## src/rtl/ac97_pkg.sv

```systemverilog
// Shared types and constants for the AC97 command scheduler.
// Holds the FSM state encoding, codec register indices and the power-up init table.
package ac97_pkg;

  typedef enum logic [1:0] {
    ST_INIT    = 2'd0,
    ST_IDLE    = 2'd1,
    ST_PEND    = 2'd2,
    ST_WAIT_RD = 2'd3
  } state_t;

  localparam logic [6:0] REG_MASTER_VOL = 7'h02;
  localparam logic [6:0] REG_HP_VOL     = 7'h04;
  localparam logic [6:0] REG_PCM_VOL    = 7'h18;
  localparam logic [6:0] REG_LINE_IN    = 7'h10;
  localparam logic [6:0] REG_REC_SEL    = 7'h1A;
  localparam logic [6:0] REG_REC_GAIN   = 7'h1C;

  localparam int CMD_READ_BIT = 7;
  localparam int INIT_ENTRIES = 6;
  localparam int INIT_IDX_W   = 3;

  // Entry 0 is the rightmost element; each entry is {cmd_addr, cmd_data}.
  localparam logic [INIT_ENTRIES-1:0][23:0] INIT_TABLE = {
    {1'b0, REG_REC_GAIN,   16'h0000},
    {1'b0, REG_REC_SEL,    16'h0000},
    {1'b0, REG_LINE_IN,    16'h0808},
    {1'b0, REG_PCM_VOL,    16'h0808},
    {1'b0, REG_HP_VOL,     16'h0808},
    {1'b0, REG_MASTER_VOL, 16'h0808}
  };

  // Same attenuation on both channels of the master volume register.
  function automatic logic [15:0] vol_cmd_data(input logic [4:0] lvl);
    return {3'b000, lvl, 3'b000, lvl};
  endfunction

endpackage

```

## src/rtl/ac97_init_rom.sv

```systemverilog
// Combinational lookup of the codec initialisation table.
// Indices past the table length return an all-zero entry.
module ac97_init_rom
  import ac97_pkg::*;
#(
  parameter int INIT_LEN = 6
) (
  input  logic [INIT_IDX_W-1:0] i_idx,
  output logic [23:0]           o_entry
);

  always_comb begin
    o_entry = '0;
    if (int'(i_idx) < INIT_LEN) o_entry = INIT_TABLE[i_idx];
  end

endmodule

```

## src/rtl/ac97_cmd_scheduler.sv

```systemverilog
// AC97 slot 1/2 command scheduler: codec init, host/volume arbitration and read matching.
// state      | meaning
// ST_INIT    | playing the init table, one entry per frame
// ST_IDLE    | waiting for a host or volume request
// ST_PEND    | command loaded, waiting for its issuing frame_start
// ST_WAIT_RD | host read issued, waiting for status match or timeout
module ac97_cmd_scheduler
  import ac97_pkg::*;
#(
  parameter int INIT_LEN     = 6,
  parameter int READ_TIMEOUT = 4
) (
  input  logic        clock,
  input  logic        reset_b,
  input  logic        frame_start,
  input  logic        host_req,
  input  logic        host_rw,
  input  logic [6:0]  host_addr,
  input  logic [15:0] host_wdata,
  output logic        host_ack,
  output logic [15:0] host_rdata,
  output logic        host_err,
  input  logic        vol_req,
  input  logic [4:0]  vol_level,
  output logic        vol_ack,
  input  logic        status_valid,
  input  logic [6:0]  status_addr,
  input  logic [15:0] status_data,
  output logic        cmd_valid,
  output logic [7:0]  cmd_addr,
  output logic [15:0] cmd_data,
  output logic        init_done
);

  localparam int TW = $clog2(READ_TIMEOUT + 1);

  state_t                r_state, w_state_next;
  logic [INIT_IDX_W-1:0] r_init_idx;
  logic [TW-1:0]         r_to_cnt;
  logic [TW-1:0]         w_to_next;
  logic                  r_rr_host;
  logic                  r_grant_vol;
  logic                  r_grant_rd;
  logic [23:0]           w_rom_entry;

  logic w_host_ok, w_vol_ok, w_pick_vol;
  logic w_init_load, w_init_issue, w_init_last;
  logic w_idle_load, w_pend_issue, w_rd_match, w_rd_timeout;

  logic        w_cmd_valid_d, w_host_ack_d, w_vol_ack_d, w_host_err_d;
  logic [7:0]  w_cmd_addr_d;
  logic [15:0] w_cmd_data_d, w_host_rdata_d;

  ac97_init_rom #(.INIT_LEN(INIT_LEN)) u_rom (
    .i_idx   (r_init_idx),
    .o_entry (w_rom_entry)
  );

  // A requester still holding req during its ack cycle must not be granted again.
  assign w_host_ok    = host_req & ~host_ack;
  assign w_vol_ok     = vol_req & ~vol_ack;
  assign w_pick_vol   = w_vol_ok & (~w_host_ok | ~r_rr_host);

  assign w_init_last  = (r_init_idx == INIT_IDX_W'(INIT_LEN - 1));
  assign w_init_load  = (r_state == ST_INIT) & ~frame_start & ~cmd_valid;
  assign w_init_issue = (r_state == ST_INIT) & frame_start & cmd_valid;
  assign w_idle_load  = (r_state == ST_IDLE) & ~frame_start & (w_host_ok | w_vol_ok);
  assign w_pend_issue = (r_state == ST_PEND) & frame_start;
  assign w_to_next    = r_to_cnt + TW'(1);
  assign w_rd_match   = (r_state == ST_WAIT_RD) & status_valid & (status_addr == host_addr);
  assign w_rd_timeout = (r_state == ST_WAIT_RD) & ~w_rd_match & frame_start &
                        (w_to_next == TW'(READ_TIMEOUT));

  always_ff @(posedge clock or negedge reset_b) begin
    if (!reset_b) r_state <= ST_INIT;
    else          r_state <= w_state_next;
  end

  always_comb begin
    w_state_next = r_state;
    case (r_state)
      ST_INIT:    if (w_init_issue && w_init_last) w_state_next = ST_IDLE;
      ST_IDLE:    if (w_idle_load) w_state_next = ST_PEND;
      ST_PEND:    if (frame_start) w_state_next = r_grant_rd ? ST_WAIT_RD : ST_IDLE;
      ST_WAIT_RD: if (w_rd_match || w_rd_timeout) w_state_next = ST_IDLE;
      default:    w_state_next = ST_INIT;
    endcase
  end

  always_comb begin
    w_cmd_valid_d  = cmd_valid;
    w_cmd_addr_d   = cmd_addr;
    w_cmd_data_d   = cmd_data;
    w_host_ack_d   = 1'b0;
    w_vol_ack_d    = 1'b0;
    w_host_rdata_d = host_rdata;
    w_host_err_d   = host_err;
    if (w_init_load) begin
      w_cmd_valid_d = 1'b1;
      w_cmd_addr_d  = w_rom_entry[23:16];
      w_cmd_data_d  = w_rom_entry[15:0];
    end
    if (w_init_issue) w_cmd_valid_d = 1'b0;
    if (w_idle_load) begin
      w_cmd_valid_d = 1'b1;
      if (w_pick_vol) begin
        w_cmd_addr_d = {1'b0, REG_MASTER_VOL};
        w_cmd_data_d = vol_cmd_data(vol_level);
      end else begin
        w_cmd_addr_d               = {1'b0, host_addr};
        w_cmd_addr_d[CMD_READ_BIT] = host_rw;
        w_cmd_data_d               = host_rw ? 16'h0000 : host_wdata;
      end
    end
    if (w_pend_issue) begin
      w_cmd_valid_d = 1'b0;
      if (r_grant_vol) begin
        w_vol_ack_d = 1'b1;
      end else if (!r_grant_rd) begin
        w_host_ack_d = 1'b1;
        w_host_err_d = 1'b0;
      end
    end
    if (w_rd_match) begin
      w_host_ack_d   = 1'b1;
      w_host_rdata_d = status_data;
      w_host_err_d   = 1'b0;
    end else if (w_rd_timeout) begin
      w_host_ack_d   = 1'b1;
      w_host_rdata_d = 16'h0000;
      w_host_err_d   = 1'b1;
    end
  end

  always_ff @(posedge clock or negedge reset_b) begin
    if (!reset_b) begin
      cmd_valid   <= 1'b0;
      cmd_addr    <= '0;
      cmd_data    <= '0;
      host_ack    <= 1'b0;
      vol_ack     <= 1'b0;
      host_rdata  <= '0;
      host_err    <= 1'b0;
      init_done   <= 1'b0;
      r_init_idx  <= '0;
      r_to_cnt    <= '0;
      r_rr_host   <= 1'b1;
      r_grant_vol <= 1'b0;
      r_grant_rd  <= 1'b0;
    end else begin
      cmd_valid  <= w_cmd_valid_d;
      cmd_addr   <= w_cmd_addr_d;
      cmd_data   <= w_cmd_data_d;
      host_ack   <= w_host_ack_d;
      vol_ack    <= w_vol_ack_d;
      host_rdata <= w_host_rdata_d;
      host_err   <= w_host_err_d;
      if (w_init_issue) r_init_idx <= r_init_idx + INIT_IDX_W'(1);
      if (w_init_issue && w_init_last) init_done <= 1'b1;
      // Priority goes to whichever side lost this grant.
      if (w_idle_load) begin
        r_rr_host   <= w_pick_vol;
        r_grant_vol <= w_pick_vol;
        r_grant_rd  <= ~w_pick_vol & host_rw;
      end
      if (w_pend_issue) r_to_cnt <= '0;
      else if (r_state == ST_WAIT_RD && frame_start) r_to_cnt <= w_to_next;
    end
  end

endmodule

```

## config.mk

```make
export PLATFORM = asap7
export DESIGN_NAME = ac97_cmd_scheduler
export DESIGN_NICKNAME = d
export VERILOG_FILES = /design/src/rtl/ac97_pkg.sv /design/src/rtl/ac97_init_rom.sv /design/src/rtl/ac97_cmd_scheduler.sv
export SDC_FILE = /design/constraint.sdc
export NUM_CORES = 1
export LEC_CHECK = 0
export ABC_AREA = 1
export BUFFER_PORTS_ARGS = -buffer_cell BUFx2_ASAP7_75t_R
export CAP_MARGIN = 15
export CORE_MARGIN = 0.75
export CORE_UTILIZATION = 48
export CORNER = TC
export CTS_CLUSTER_DIAMETER = 50
export DETAILED_ROUTE_END_ITERATION = 8
export PLACE_DENSITY = 0.75
export SYNTH_ARGS = -nofsm -noshare
export SYNTH_HDL_FRONTEND = slang
export SYNTH_SLANG_ARGS = --single-unit
```

## constraint.sdc

```tcl
# times in ps, capacitances in fF
create_clock -name clock -period 315 [get_ports clock]
set_clock_uncertainty 15 [all_clocks]
set_input_delay 0 -clock clock [delete_from_list [all_inputs] [get_ports clock]]
set_output_delay 0 -clock clock [all_outputs]
set_load 5 [all_outputs]
```

[After elaboration in Yosys (flattened, before gate mapping)]
Memory sizes are Yosys's and may differ from the RTL's.
Index checks and enable logic that the tools add are counted.
Word-level totals
  RAM bits: 0
  input port bits: 58
  bits in registers: 56
  bits in read-only memories: 192
  latch bits: 0
  memories: 1
Cells by class
  equal/unequal tests: 12
  add/subtract/negate cells: 2
  shifts and indexed selects: 0
  magnitude comparators: 2
  reductions and logical operators: 11
  divide/modulo/power cells: 0
  mux-type cells: 35
  $mul: 0
  bitwise logic cells: 26
Memory list
  (name not given): depth 8, width 24, rd ports 1, clocked after memory_dff 0, wr ports 0, line ac97_init_rom.sv:14  | if (int'(i_idx) < INIT_LEN) o_entry = INIT_TABLE[i_idx];
Operator list (count)
  $mux W16: 6
  $mux W24: 2
  $mux W8: 3
  $and A1 B1 Y1: 16
  $mux W1: 16
  $mux W2: 5
  $not A1 Y1: 8
  $pmux W2 S4: 1
  $eq A7 B7 Y1: 1
  $add A3 B1 Y3 const B: 2
  $eq A3 B3 Y1 const B: 2
  $mux W3: 2
  $ne A3 B1 Y1 const B: 2
  $reduce_bool A2 Y1: 3
  $eq A2 B2 Y1 const B: 2
  $lt A3 B4 Y1 const B: 1
  $ne A2 B1 Y1 const B: 2
  $ne A2 B2 Y1 const B: 2
  $reduce_and A4 Y1: 1
  $reduce_bool A4 Y1: 1
  $lt A3 B3 Y1 const B: 1
  $reduce_and A3 Y1: 1
  $reduce_bool A3 Y1: 1
  $eq A2 B1 Y1 const B: 1
  4 further kinds: 6

[Longest topological paths before layout]
Gate-level depths: netlist of the first run.
  depth after elaboration: 10
  gate-level depth with buffers: 11

[Hierarchy]
A second synthesis of the first run with hierarchy kept.
Unflattened totals
  cells, all modules: 361
  area total of the unflattened synthesis: 48.712 µm²
By module, submodules not included
  ac97_cmd_scheduler: cells each 333, times used 1, area each 46.583 µm²
  ac97_init_rom: cells each 28, times used 1, area each 2.129 µm²

[Least setup slack after synthesis of the first run]
No wires, ideal clock.
  path type: reg-to-reg
  start point: register r_state[0]
  end point: register cmd_data[11]
  path slack: 42.3 ps
  cell stages (with the launch flop): 12
  setup time: 24.8 ps
  data required time: 275.2 ps
  data arrival time: 232.9 ps
  cells stage by stage: DFFASRHQNx1 BUFx6f INVx4 NAND2x2 NOR2x2 NAND2x2 BUFx6f NOR2x2 BUFx6f INVx3 OA21x2 AOI21x1
Between the ends
  word-level cells in the longest chain between the ends: 4
Ends and longest elaborated chain
  from (decl): line ac97_cmd_scheduler.sv:37  | state_t r_state, w_state_next;
  from (signal assigned): line ac97_cmd_scheduler.sv:76  | else r_state <= w_state_next;
  $eq A2 B1 Y1 / $logic_not A2 Y1 (equally long branches): line ac97_cmd_scheduler.sv:67, ac97_cmd_scheduler.sv:65
  $and A1 B1 Y1, on equally long branches (2 in a row): line ac97_cmd_scheduler.sv:67, ac97_cmd_scheduler.sv:65
  $mux W16 / $reduce_bool A2 Y1 (equally long branches)
  to (signal assigned): line ac97_cmd_scheduler.sv:153  | cmd_data <= w_cmd_data_d;
  to (decl): line ac97_cmd_scheduler.sv:31  | output logic [15:0] cmd_data,
Parallel ways exist; a longest one is shown, timed or not.
A chain may end at the register's enable or synchronous reset.

[Worst setup path after layout of the first run]
  start point: register r_state[0]
  end point: register host_rdata[4]
Between the ends
  word-level cells in the longest chain between the ends: 8
Ends and longest elaborated chain
  $eq A2 B2 Y1 *: line ac97_cmd_scheduler.sv:70, ac97_cmd_scheduler.sv:71
  $and A1 B1 Y1 (2 in a row): line ac97_cmd_scheduler.sv:70  | assign w_rd_match = (r_state == ST_WAIT_RD) & status_valid & (status_addr == host_addr);
  $not A1 Y1: line ac97_cmd_scheduler.sv:71  | assign w_rd_timeout = (r_state == ST_WAIT_RD) & ~w_rd_match & frame_start &
  $and A1 B1 Y1 (3 in a row): line ac97_cmd_scheduler.sv:71
  $reduce_bool A2 Y1 (no line)
  to (signal assigned): line ac97_cmd_scheduler.sv:156  | host_rdata <= w_host_rdata_d;
  to (decl): line ac97_cmd_scheduler.sv:21  | output logic [15:0] host_rdata,
Mark *: on every way between the ends. The rest lies on a longest branch, timed or not.

==> impl.org, run 1 <==
** Clocking
- TritonCTS built the clock tree.
- Clock latency at the later pin of the worst-skew pair :: 57 ps
- Clock-pin slew was measured on the worst setup and hold paths at 48 ps.
- Counting the buffers created by CTS gives 5.
- Cell at the root of the clock tree :: BUFx2
- Clock Tree Buf Depth :: 2
- The clock drives 56 sinks.
- CTS H-tree lvls :: 2

** Synthesis
- Share of flip-flops with an asynchronous set or reset :: 100.0%
- The synthesized netlist devotes 13.69% of its cell area to simple gates.
- Fraction of the mapped netlist area in adder cells :: 0%
- The netlist uses 34 different library cells.
- Count of yosys warnings during synthesis :: 1
- Post-synthesis instance area :: 43.13 µm²
- The synthesized design devotes to its leading area cell type 49.22% of total area.
- Ranked by total cell area, the synthesized netlist is headed by DFFASRHQNx1 49%, INVx1 7.3%, AOI22x1 4.1%.
- Area fraction in compound gates after synthesis :: 21.74%
- Among all flip-flop cells after synthesis, the most frequent one is DFFASRHQNx1.
- By area, the combinational part of the netlist is dominated by compound AO/OA/AOI/OAI gates.
- Count of mapped cells out of synthesis :: 291
- Sequential cell area fraction in the yosys report :: 49.22%
- Yosys instantiated no cell more often than INVx1.
- Avg Inst Size Synth :: 0.1482 µm²
- The synthesized netlist devotes 3.719% of its cell area to XOR and XNOR gates.
- Sorting the synthesized cells by how often they occur yields 72 x INVx1, 56 x DFFASRHQNx1, 19 x NAND2x1, 18 x NOR2x1, 12 x AOI22x1.
- Summed over all instances, the cell type with the most area after synthesis is DFFASRHQNx1.
- Synthesized flop and latch total :: 56

** Route
- Number of design-rule violations left by the first detailed-router iteration :: 65
- Count of TritonRoute iterations in the first routing pass :: 4
- Once detail routing completed, the nets flagged for antenna violations numbered 0.
- After detailed routing, the number of remaining DRC violations is 0.
- Dividing the detail-routed via count by the number of cells gives 5.614.
- For this block, wires on M2 add up to 373 µm.
- Overall via count from detail_route :: 4042
- Detailed routing placed a total of 104 µm of wire on M4.
- The final layout contains routed wiring with a total length of 1.115 mm.
- Routed wirelength normalized by instance count :: 1.549 µm
- M3 routed wirelength :: 603 µm

** Setup path
- The worst register-to-register path begins at r_state[0].
- Critical path required time :: 343 ps
- In this run the critical register-to-register path is captured at host_rdata[4].
- Register-to-register setup slack :: 7 ps
- The worst setup path is launched from a flip-flop.
- On the worst path, the slowest cell contributes a delay of 62 ps.
- Among all stages on the critical path, the largest delay is contributed by DFFASRHQNx1.
- Among cell families on the critical path, the largest total delay comes from buffers and inverters.
- Data arrival at the endpoint of the critical path :: 336 ps
- Max FO, Critical Path :: 17
- By startpoint and endpoint, the worst setup path is classified as reg2reg.
- Worst Setup End Kind :: flip-flop
- The number of buffers and inverters on the critical path is 4.
- Crit-path cells :: BUFx3, BUFx3, NOR2x1, NAND2x2, NOR3x1, AOI21x1, BUFx4f, AO22x1, BUFx2
- The number of cells on the worst reg-to-reg path is 9.
- Most Frequent Cell on Critical Path :: BUFx3

** Placement
- Buffers placed on the I/O ports in this run total 102.
- Cell count after placement :: 511
- Total half-perimeter wirelength after legalization and detailed placement :: 662.5 µm
- The congestion estimate from routability-driven global placement came to 0.5770.

** Finish
- The number of antenna diodes in the final layout is 0.
- The net count of the finished layout is 710.
- Area growth from synthesis to final layout :: 61.59%
- Across the whole layout, storage elements account for 21.23 µm².
- Final std cells w/o fill :: 720
- In the final layout, the share of cells above drive strength 1 is 56.44%.
- Area taken by multi-input logic gates :: 16.88 µm²
- The filler cells instantiated in the layout total 382.

** Timing
- Setup violations remaining at the end of the flow were counted as 0.
- In this run the tightest slew margin relative to its limit is 67.51%.
- Final hold analysis gives a worst-case slack of 2.551 ps.
- In the finished design, the share of the clock period the worst path needs comes to 97.72%.
- For the pin with the worst max-slew slack, the measured transition is 104.0 ps.
- The final count of hold timing violations was 0.
- Static timing analysis puts the maximum clock frequency at 3.249 GHz.
- The number of pins with negative max-slew slack in the final report came to 0.
- For the finished layout, the period the worst path requires is 307.8 ps.

** Power
- Of the total power, the share spent switching nets is 43.40%.
- Cell internal power was estimated by the tool at 0.5563 mW.
- Share of power burned in combinational logic :: 57.3%
- Cell leakage power :: 53.05 nW
- In this run the power spent charging and discharging nets is 0.4265 mW.
- Sequential group share of total power :: 32.7%
- Dividing total power by cell area gives a power density of 14100 nW/µm².
- Power share of the clock group :: 10.1%
- Sum of internal, switching and leakage power :: 0.9828 mW
- Maximum ir drop on the vdd rail :: 0.004394 V

** Hold path
- Hold_sp :: vol_level[3]
- Worst hold path cell count :: 7
- The path class of the tightest hold or removal check is in2reg.
- Hold endpoint :: cmd_data[3]

** Floorplanning
- 103 I/O pins were placed.
- The floorplan step defined a die boundary enclosing 120.5 µm².
- The floorplan has 34 rows.
- The die is 10.98 µm tall.
- Die width :: 10.98 µm
- The core region is 86.75 µm².
- Initial core utilization :: 49.71%

** Global route
- The first global-routing pass estimated 1.590 mm of wire.
- In the global route stage, overall resource usage came out at 9.981%.
- Total gr overflow :: 0
- Vias in the first global route :: 3547
- Maximum number of pins on one net before global-route repair :: 23

** Run status
- Run status :: finished clean

** Run
- The tool flagged a number of max-cap violations equal to 0.
worst register-to-register path: stages, from the launching register on:
cell         delay (ps)
DFFASRHQNx1          62
BUFx3                26
BUFx3                23
NOR2x1               19
NAND2x2              25
NOR3x1               25
AOI21x1              20
BUFx4f               31
AO22x1               28
BUFx2                19
power groups by stage:
stage	combinational (mW)	sequential [mW]	clock, mW
global placement	0.467	0.332	0
global route	0.586	0.325	0.105
detailed placement	0.471	0.332	0
CTS	0.515	0.321	0.100
finish	0.563	0.321	0.0989
floorplan	0.393	0.319	0
area by class of cell:
| cell class | instances | area share, % |
|---|---|---|
| inverters | 76 | 4.958 |
| multi-input cells | 146 | 24.23 |
| flip-flops and latches | 56 | 30.46 |
| repair buffers | 311 | 32.97 |
| clock buffers | 7 | 1.025 |
| tie cells | 56 | 3.515 |
| well taps | 68 | 2.845 |
cell usage in the layout (no fill, tap or decap):
cell           n
AOI211x1       1
TIEHIx1       56
BUFx8          2
XNOR2x2        8
INVx4          2
OAI22x1        7
NOR2x2         2
BUFx3          8
DFFASRHQNx1   56
AND3x1         2
AO22x1         6
NAND2x2        5
INVx1         72
AO21x2         1
INVx3          1
AOI22x1       12
OR2x2          1
NOR3x1         2
OR3x2          1
AO32x1         4
OR3x1          1
AO22x2        10
INVx2          1
OA21x2         6
AOI21x1       10
NAND2x1       19
AO21x1         9
NOR2x1        18
AND2x2        10
BUFx2        305
OAI21x1        9
BUFx6f         2
BUFx4f         1
XOR2x2         2
state kept, by name, indices dropped and copies added, names as in the netlist:
register and cells:
cmd_addr 8, cmd_data 16, cmd_valid 1, host_ack 1
host_err 1, host_rdata 16, init_done 1, r_grant_rd 1
r_grant_vol 1, r_init_idx 3, r_rr_host 1, r_state 2
r_to_cnt 3, vol_ack 1
kinds of logic after synthesis:
logic type	count (synthesis)
and+or+nand+nor	61
other	1
buffers and inverters	88
xor gates and xnor gates	10
AOI/OAI and AO/OA	75
DFF	56
per-layer routing:
metal  track usage (%)  vias to the layer above  part of all wire (%)
M5               3.026                        0                   3.0
M6                   0                        0                     0
M7                   0                        -                     0
M1                   -                     1573                     -
M4               2.678                       51                   9.3
M3               20.97                      268                    54
M2               22.01                     2150                    33
per-stage QoR:
| stage | TNS (ps) | area, µm² | setup WS [ps] | utilization [%] |
|---|---|---|---|---|
| detailed placement | 0 | 54.09 | 1.473 | 62.35 |
| CTS | 0 | 62.78 | 2.621 | 72.37 |
| floorplan | 0 | 45.53 | 42.25 | - |
| finish | 0 | 69.69 | 7.166 | 80.34 |
| global placement | 0 | 54.09 | 6.933 | 62.35 |
| global route | -26.55 | 69.69 | -3.674 | 80.34 |
repair_timing:
action	in CTS	in global routing
endpoints found under the hold margin	108	51
resized for setup	0	2
hold buffers	107	91
setup buffers	2	2
pin swaps	0	1
endpoints found under the setup margin	7	29
worst max-delay path by stage:
stage	start	end	slack, ps	cells after the start
global route	r_state[0]	host_rdata[4]	-4	9
finish	r_state[0]	host_rdata[4]	7	9
CTS	r_state[1]	cmd_addr[4]	3	7
floorplan	r_state[0]	cmd_data[11]	42	11
global placement	r_state[0]	cmd_addr[4]	7	8
detailed placement	r_state[0]	cmd_addr[4]	1	8
(Power assumes the default switching activity.)
==> run 2: changes to the inputs <==
CORE_UTILIZATION = 53   (was 48)
PLACE_DENSITY = 0.81   (was 0.75)
==> run 2 against run 1 <==
  * Maximum frequency down 0.27%
  * Global-route usage increased by 1.2 points
  * Worst setup slack got worse by 0.85 ps
  * Critical path depth fell by 2
  * Clock power is essentially flat
  * Clock-buffer cell count shrank 1
  * Sequential power increased by 1%
==> impl.org, run 2 (synthesis results as in run 1) <==
** Run status
- The flow ran to the end, and the final reports show no timing, DRC or antenna violations.

** Finish
- From synthesis to final layout, the design area changed by 62.64%.
- Commonest non-fill, non-tap cell in the layout :: BUFx2
- The filler cell count in the final layout is 285 (-25%).
- In the layout the commonest cells are 310 x BUFx2, 72 x INVx1, 56 x DFFASRHQNx1, 56 x TIEHIx1, 19 x NAND2x1.
- The largest registers in the layout are cmd_data x16, host_rdata x16, cmd_addr x8.
- Final standard cell area without fillers :: 70.14 µm² (+0.65%)
- The final core utilization is 87.82% (+7.5 points).
- The share of layout cells above drive strength 1 is 56.90% (+0.46 points).
- The number of diodes added for antenna fixing is 0 (unchanged).
- Final Net Count :: 716 (+0.85%)

** Timing
- Setup-violating endpoint count in the final report :: 0 (unchanged)
- The worst slew margin relative to its limit came to 68.86% (+1.3 points).
- Crit path time final :: 308.7 ps (+0.8486 ps)
- The final count of hold timing violations was 0 (unchanged).
- The number of pins with negative max-slew slack in the final report came to 0 (unchanged).
- The slew at the pin closest to its max-slew limit is 99.66 ps (-4.297 ps).
- The portion of the clock cycle consumed by the worst path in the final layout was 97.99% (+0.27 points).
- Slack of the critical path :: 6.318 ps (-0.8486 ps)
- Hold slack :: 1.930 ps (-0.6208 ps)
- Maximum operating frequency :: 3.240 GHz (-0.27%)

** Placement
- Total half-perimeter wirelength after legalization and detailed placement :: 671.8 µm (+1.4%)
- Final weighted congestion in routability-driven placement :: 0.5471 (-5.2%)
- Placed instance area :: 54.03 µm² (-0.11%)
- The count of buffers inserted at the top-level ports came to 102 (unchanged).
- The pre-CTS worst setup slack was 3.267 ps (+1.794 ps).

** Floorplanning
- Initial core utilization :: 54.00% (+4.3 points)
- Die width :: 10.52 µm (-4.2%)
- Top-Level Pins :: 103 (unchanged)
- The site row count is 33 (-2.9%).
- The die outline area was 110.7 µm² (-8.2%).
- The die height was 10.52 µm (-4.2%).
- Standard cell core area :: 79.87 µm² (-7.9%)

** Route
- The total iterations of the first detailed-routing run is 4 (unchanged).
- Post-detailed-route count of antenna-violating nets :: 0 (unchanged)
- The detailed-route vias per instance came to 5.812 (+3.5%).
- Final Routed Wirelength :: 1.243 mm (+11%)
- The mean routed wirelength per cell was 1.714 µm (+11%).
- The count of vias placed by the detailed router was 4214 (+4.3%).
- DRC violations left :: 0 (unchanged)
- The violation count after the first detailed-routing iteration came to 78 (+20%).

** Power
- Power density cells :: 14180 nW/µm² (+0.52%)
- The static leakage is 53.75 nW (+1.3%).
- The peak supply drop was 0.004308 V (-2.0%).
- Sum of internal, switching and leakage power :: 0.9944 mW (+1.2%)

** Setup path
- CP peak stage delay :: 83 ps (+20 ps)
- The critical-path maximum fanout was 12 (-5).
- The total buffers and inverters traversed by the critical path was 2 (-2).
- The critical path data arrival time is 352 ps (+17 ps).
- The worst setup path is captured at a flip-flop.
- STA classifies the critical path startpoint as a flip-flop.
- By startpoint and endpoint, the worst setup path is classified as reg2reg.
- Crit-path cells :: BUFx3, NAND2x1, OR3x2, NAND2x2, INVx3, AOI22x1, OAI21x1
- The required arrival time at the worst endpoint was 359 ps (+16 ps).
- On the critical path, the stage with the largest delay is an instance of DFFASRHQNx1.
- The cell family contributing the most delay on the critical path is simple AND/OR/NAND/NOR gates.

** Clocking
- The clock latency at the later pin of the worst-skew pair is 60 ps (+3 ps).
- Clock tree from TritonCTS :: built
- Cell at the root of the clock tree :: BUFx2
- The clock edge transition at the registers on the reported setup and hold paths came to 50 ps (+2 ps).
- The number of levels the H-tree was split into came to 2 (unchanged).
- Number of buffers added by the clock tree synthesis step :: 5 (unchanged)
- The count of clock tree sinks is 56 (unchanged).
- Clock Tree Buf Depth :: 2 (unchanged)

** Global route
- The maximum number of pins on one net before global-route repair is 22 (-4.3%).
- The global route total overflow is 0 (unchanged).
- Wire length of the first global-routing pass :: 1.623 mm (+2.1%)
- The via count of the first global-routing pass was 3631 (+2.4%).
- Global-route usage over all layers :: 11.17% (+1.2 points)

** Run
- Total of max-cap violations :: 0 (unchanged)

** Hold path
- In this run the worst hold path is classified as in2reg.
-- run 2: cell types whose count changed in the layout (fill, tap and decap cells not counted), sizes merged --
cell / before / now
BUF: 318 / 323
INV: 76 / 78
-- run 2: timing repair --
item / in CTS / in global routing
setup buffers: 3 / 2
pin swaps: 0 / 1
hold endpoints to repair: 108 / 51
gates resized for setup: 0 / 2
endpoints found under the setup margin: 7 / 19
hold buffers: 105 / 98
cloned: 0 / 0
-- run 2: where the power goes --
part           internal (mW)  leakage, nW  switching (mW)  total [mW]
sequential             0.276         8.81          0.0489       0.325
clock                 0.0327        0.827          0.0674       0.100
combinational          0.242         44.1           0.327       0.570
total                  0.551         53.8           0.444       0.994
-- run 2: layout make-up --
class	instances	area [µm²]	share of cell area, %
clock buffers	6	0.5686	0.8106
repair buffers	317	23.43	33.40
well taps	66	1.925	2.744
inverters	76	3.441	4.905
multi-input cells	146	16.94	24.15
tie cells	56	2.449	3.492
clock inverters	2	0.1604	0.2286
flip-flops and latches	56	21.23	30.26
-- run 2: stage by stage --
step                setup TNS, ps  instances
CTS                             0        625
global placement                0        509
detailed placement              0        509
global route               -4.797        725
floorplan                       0        346
finish                          0        725
-- run 2: metal layers --
metal  routed length (µm)  track usage (%)
M2                    376            24.13
M3                    696            24.42
M4                    121            2.867
M5                     50            2.834
M6                      0                0
M7                      0                0
-- run 2: path summary, 6_finish.rpt --
check | cells past startpoint | startpoint | to | slack [ps]
min in group asynchronous | 7 | reset_b | host_err | 20
setup / recovery | 7 | r_state[0] | cmd_data[4] | 6
hold reg to reg | 1 | cmd_data[14] | cmd_data[14] | 42
setup reg to reg | 7 | r_state[0] | cmd_data[4] | 6
hold / removal | 7 | host_wdata[2] | cmd_data[2] | 2
max in group asynchronous | 7 | reset_b | r_rr_host | 192
-- run 2: worst reg2reg max path, stage delays in order (launching register included) --
cell and delay (ps):
DFFASRHQNx1 83, BUFx3 29, NAND2x1 16, OR3x2 48
NAND2x2 34, INVx3 37, AOI22x1 31, OAI21x1 16
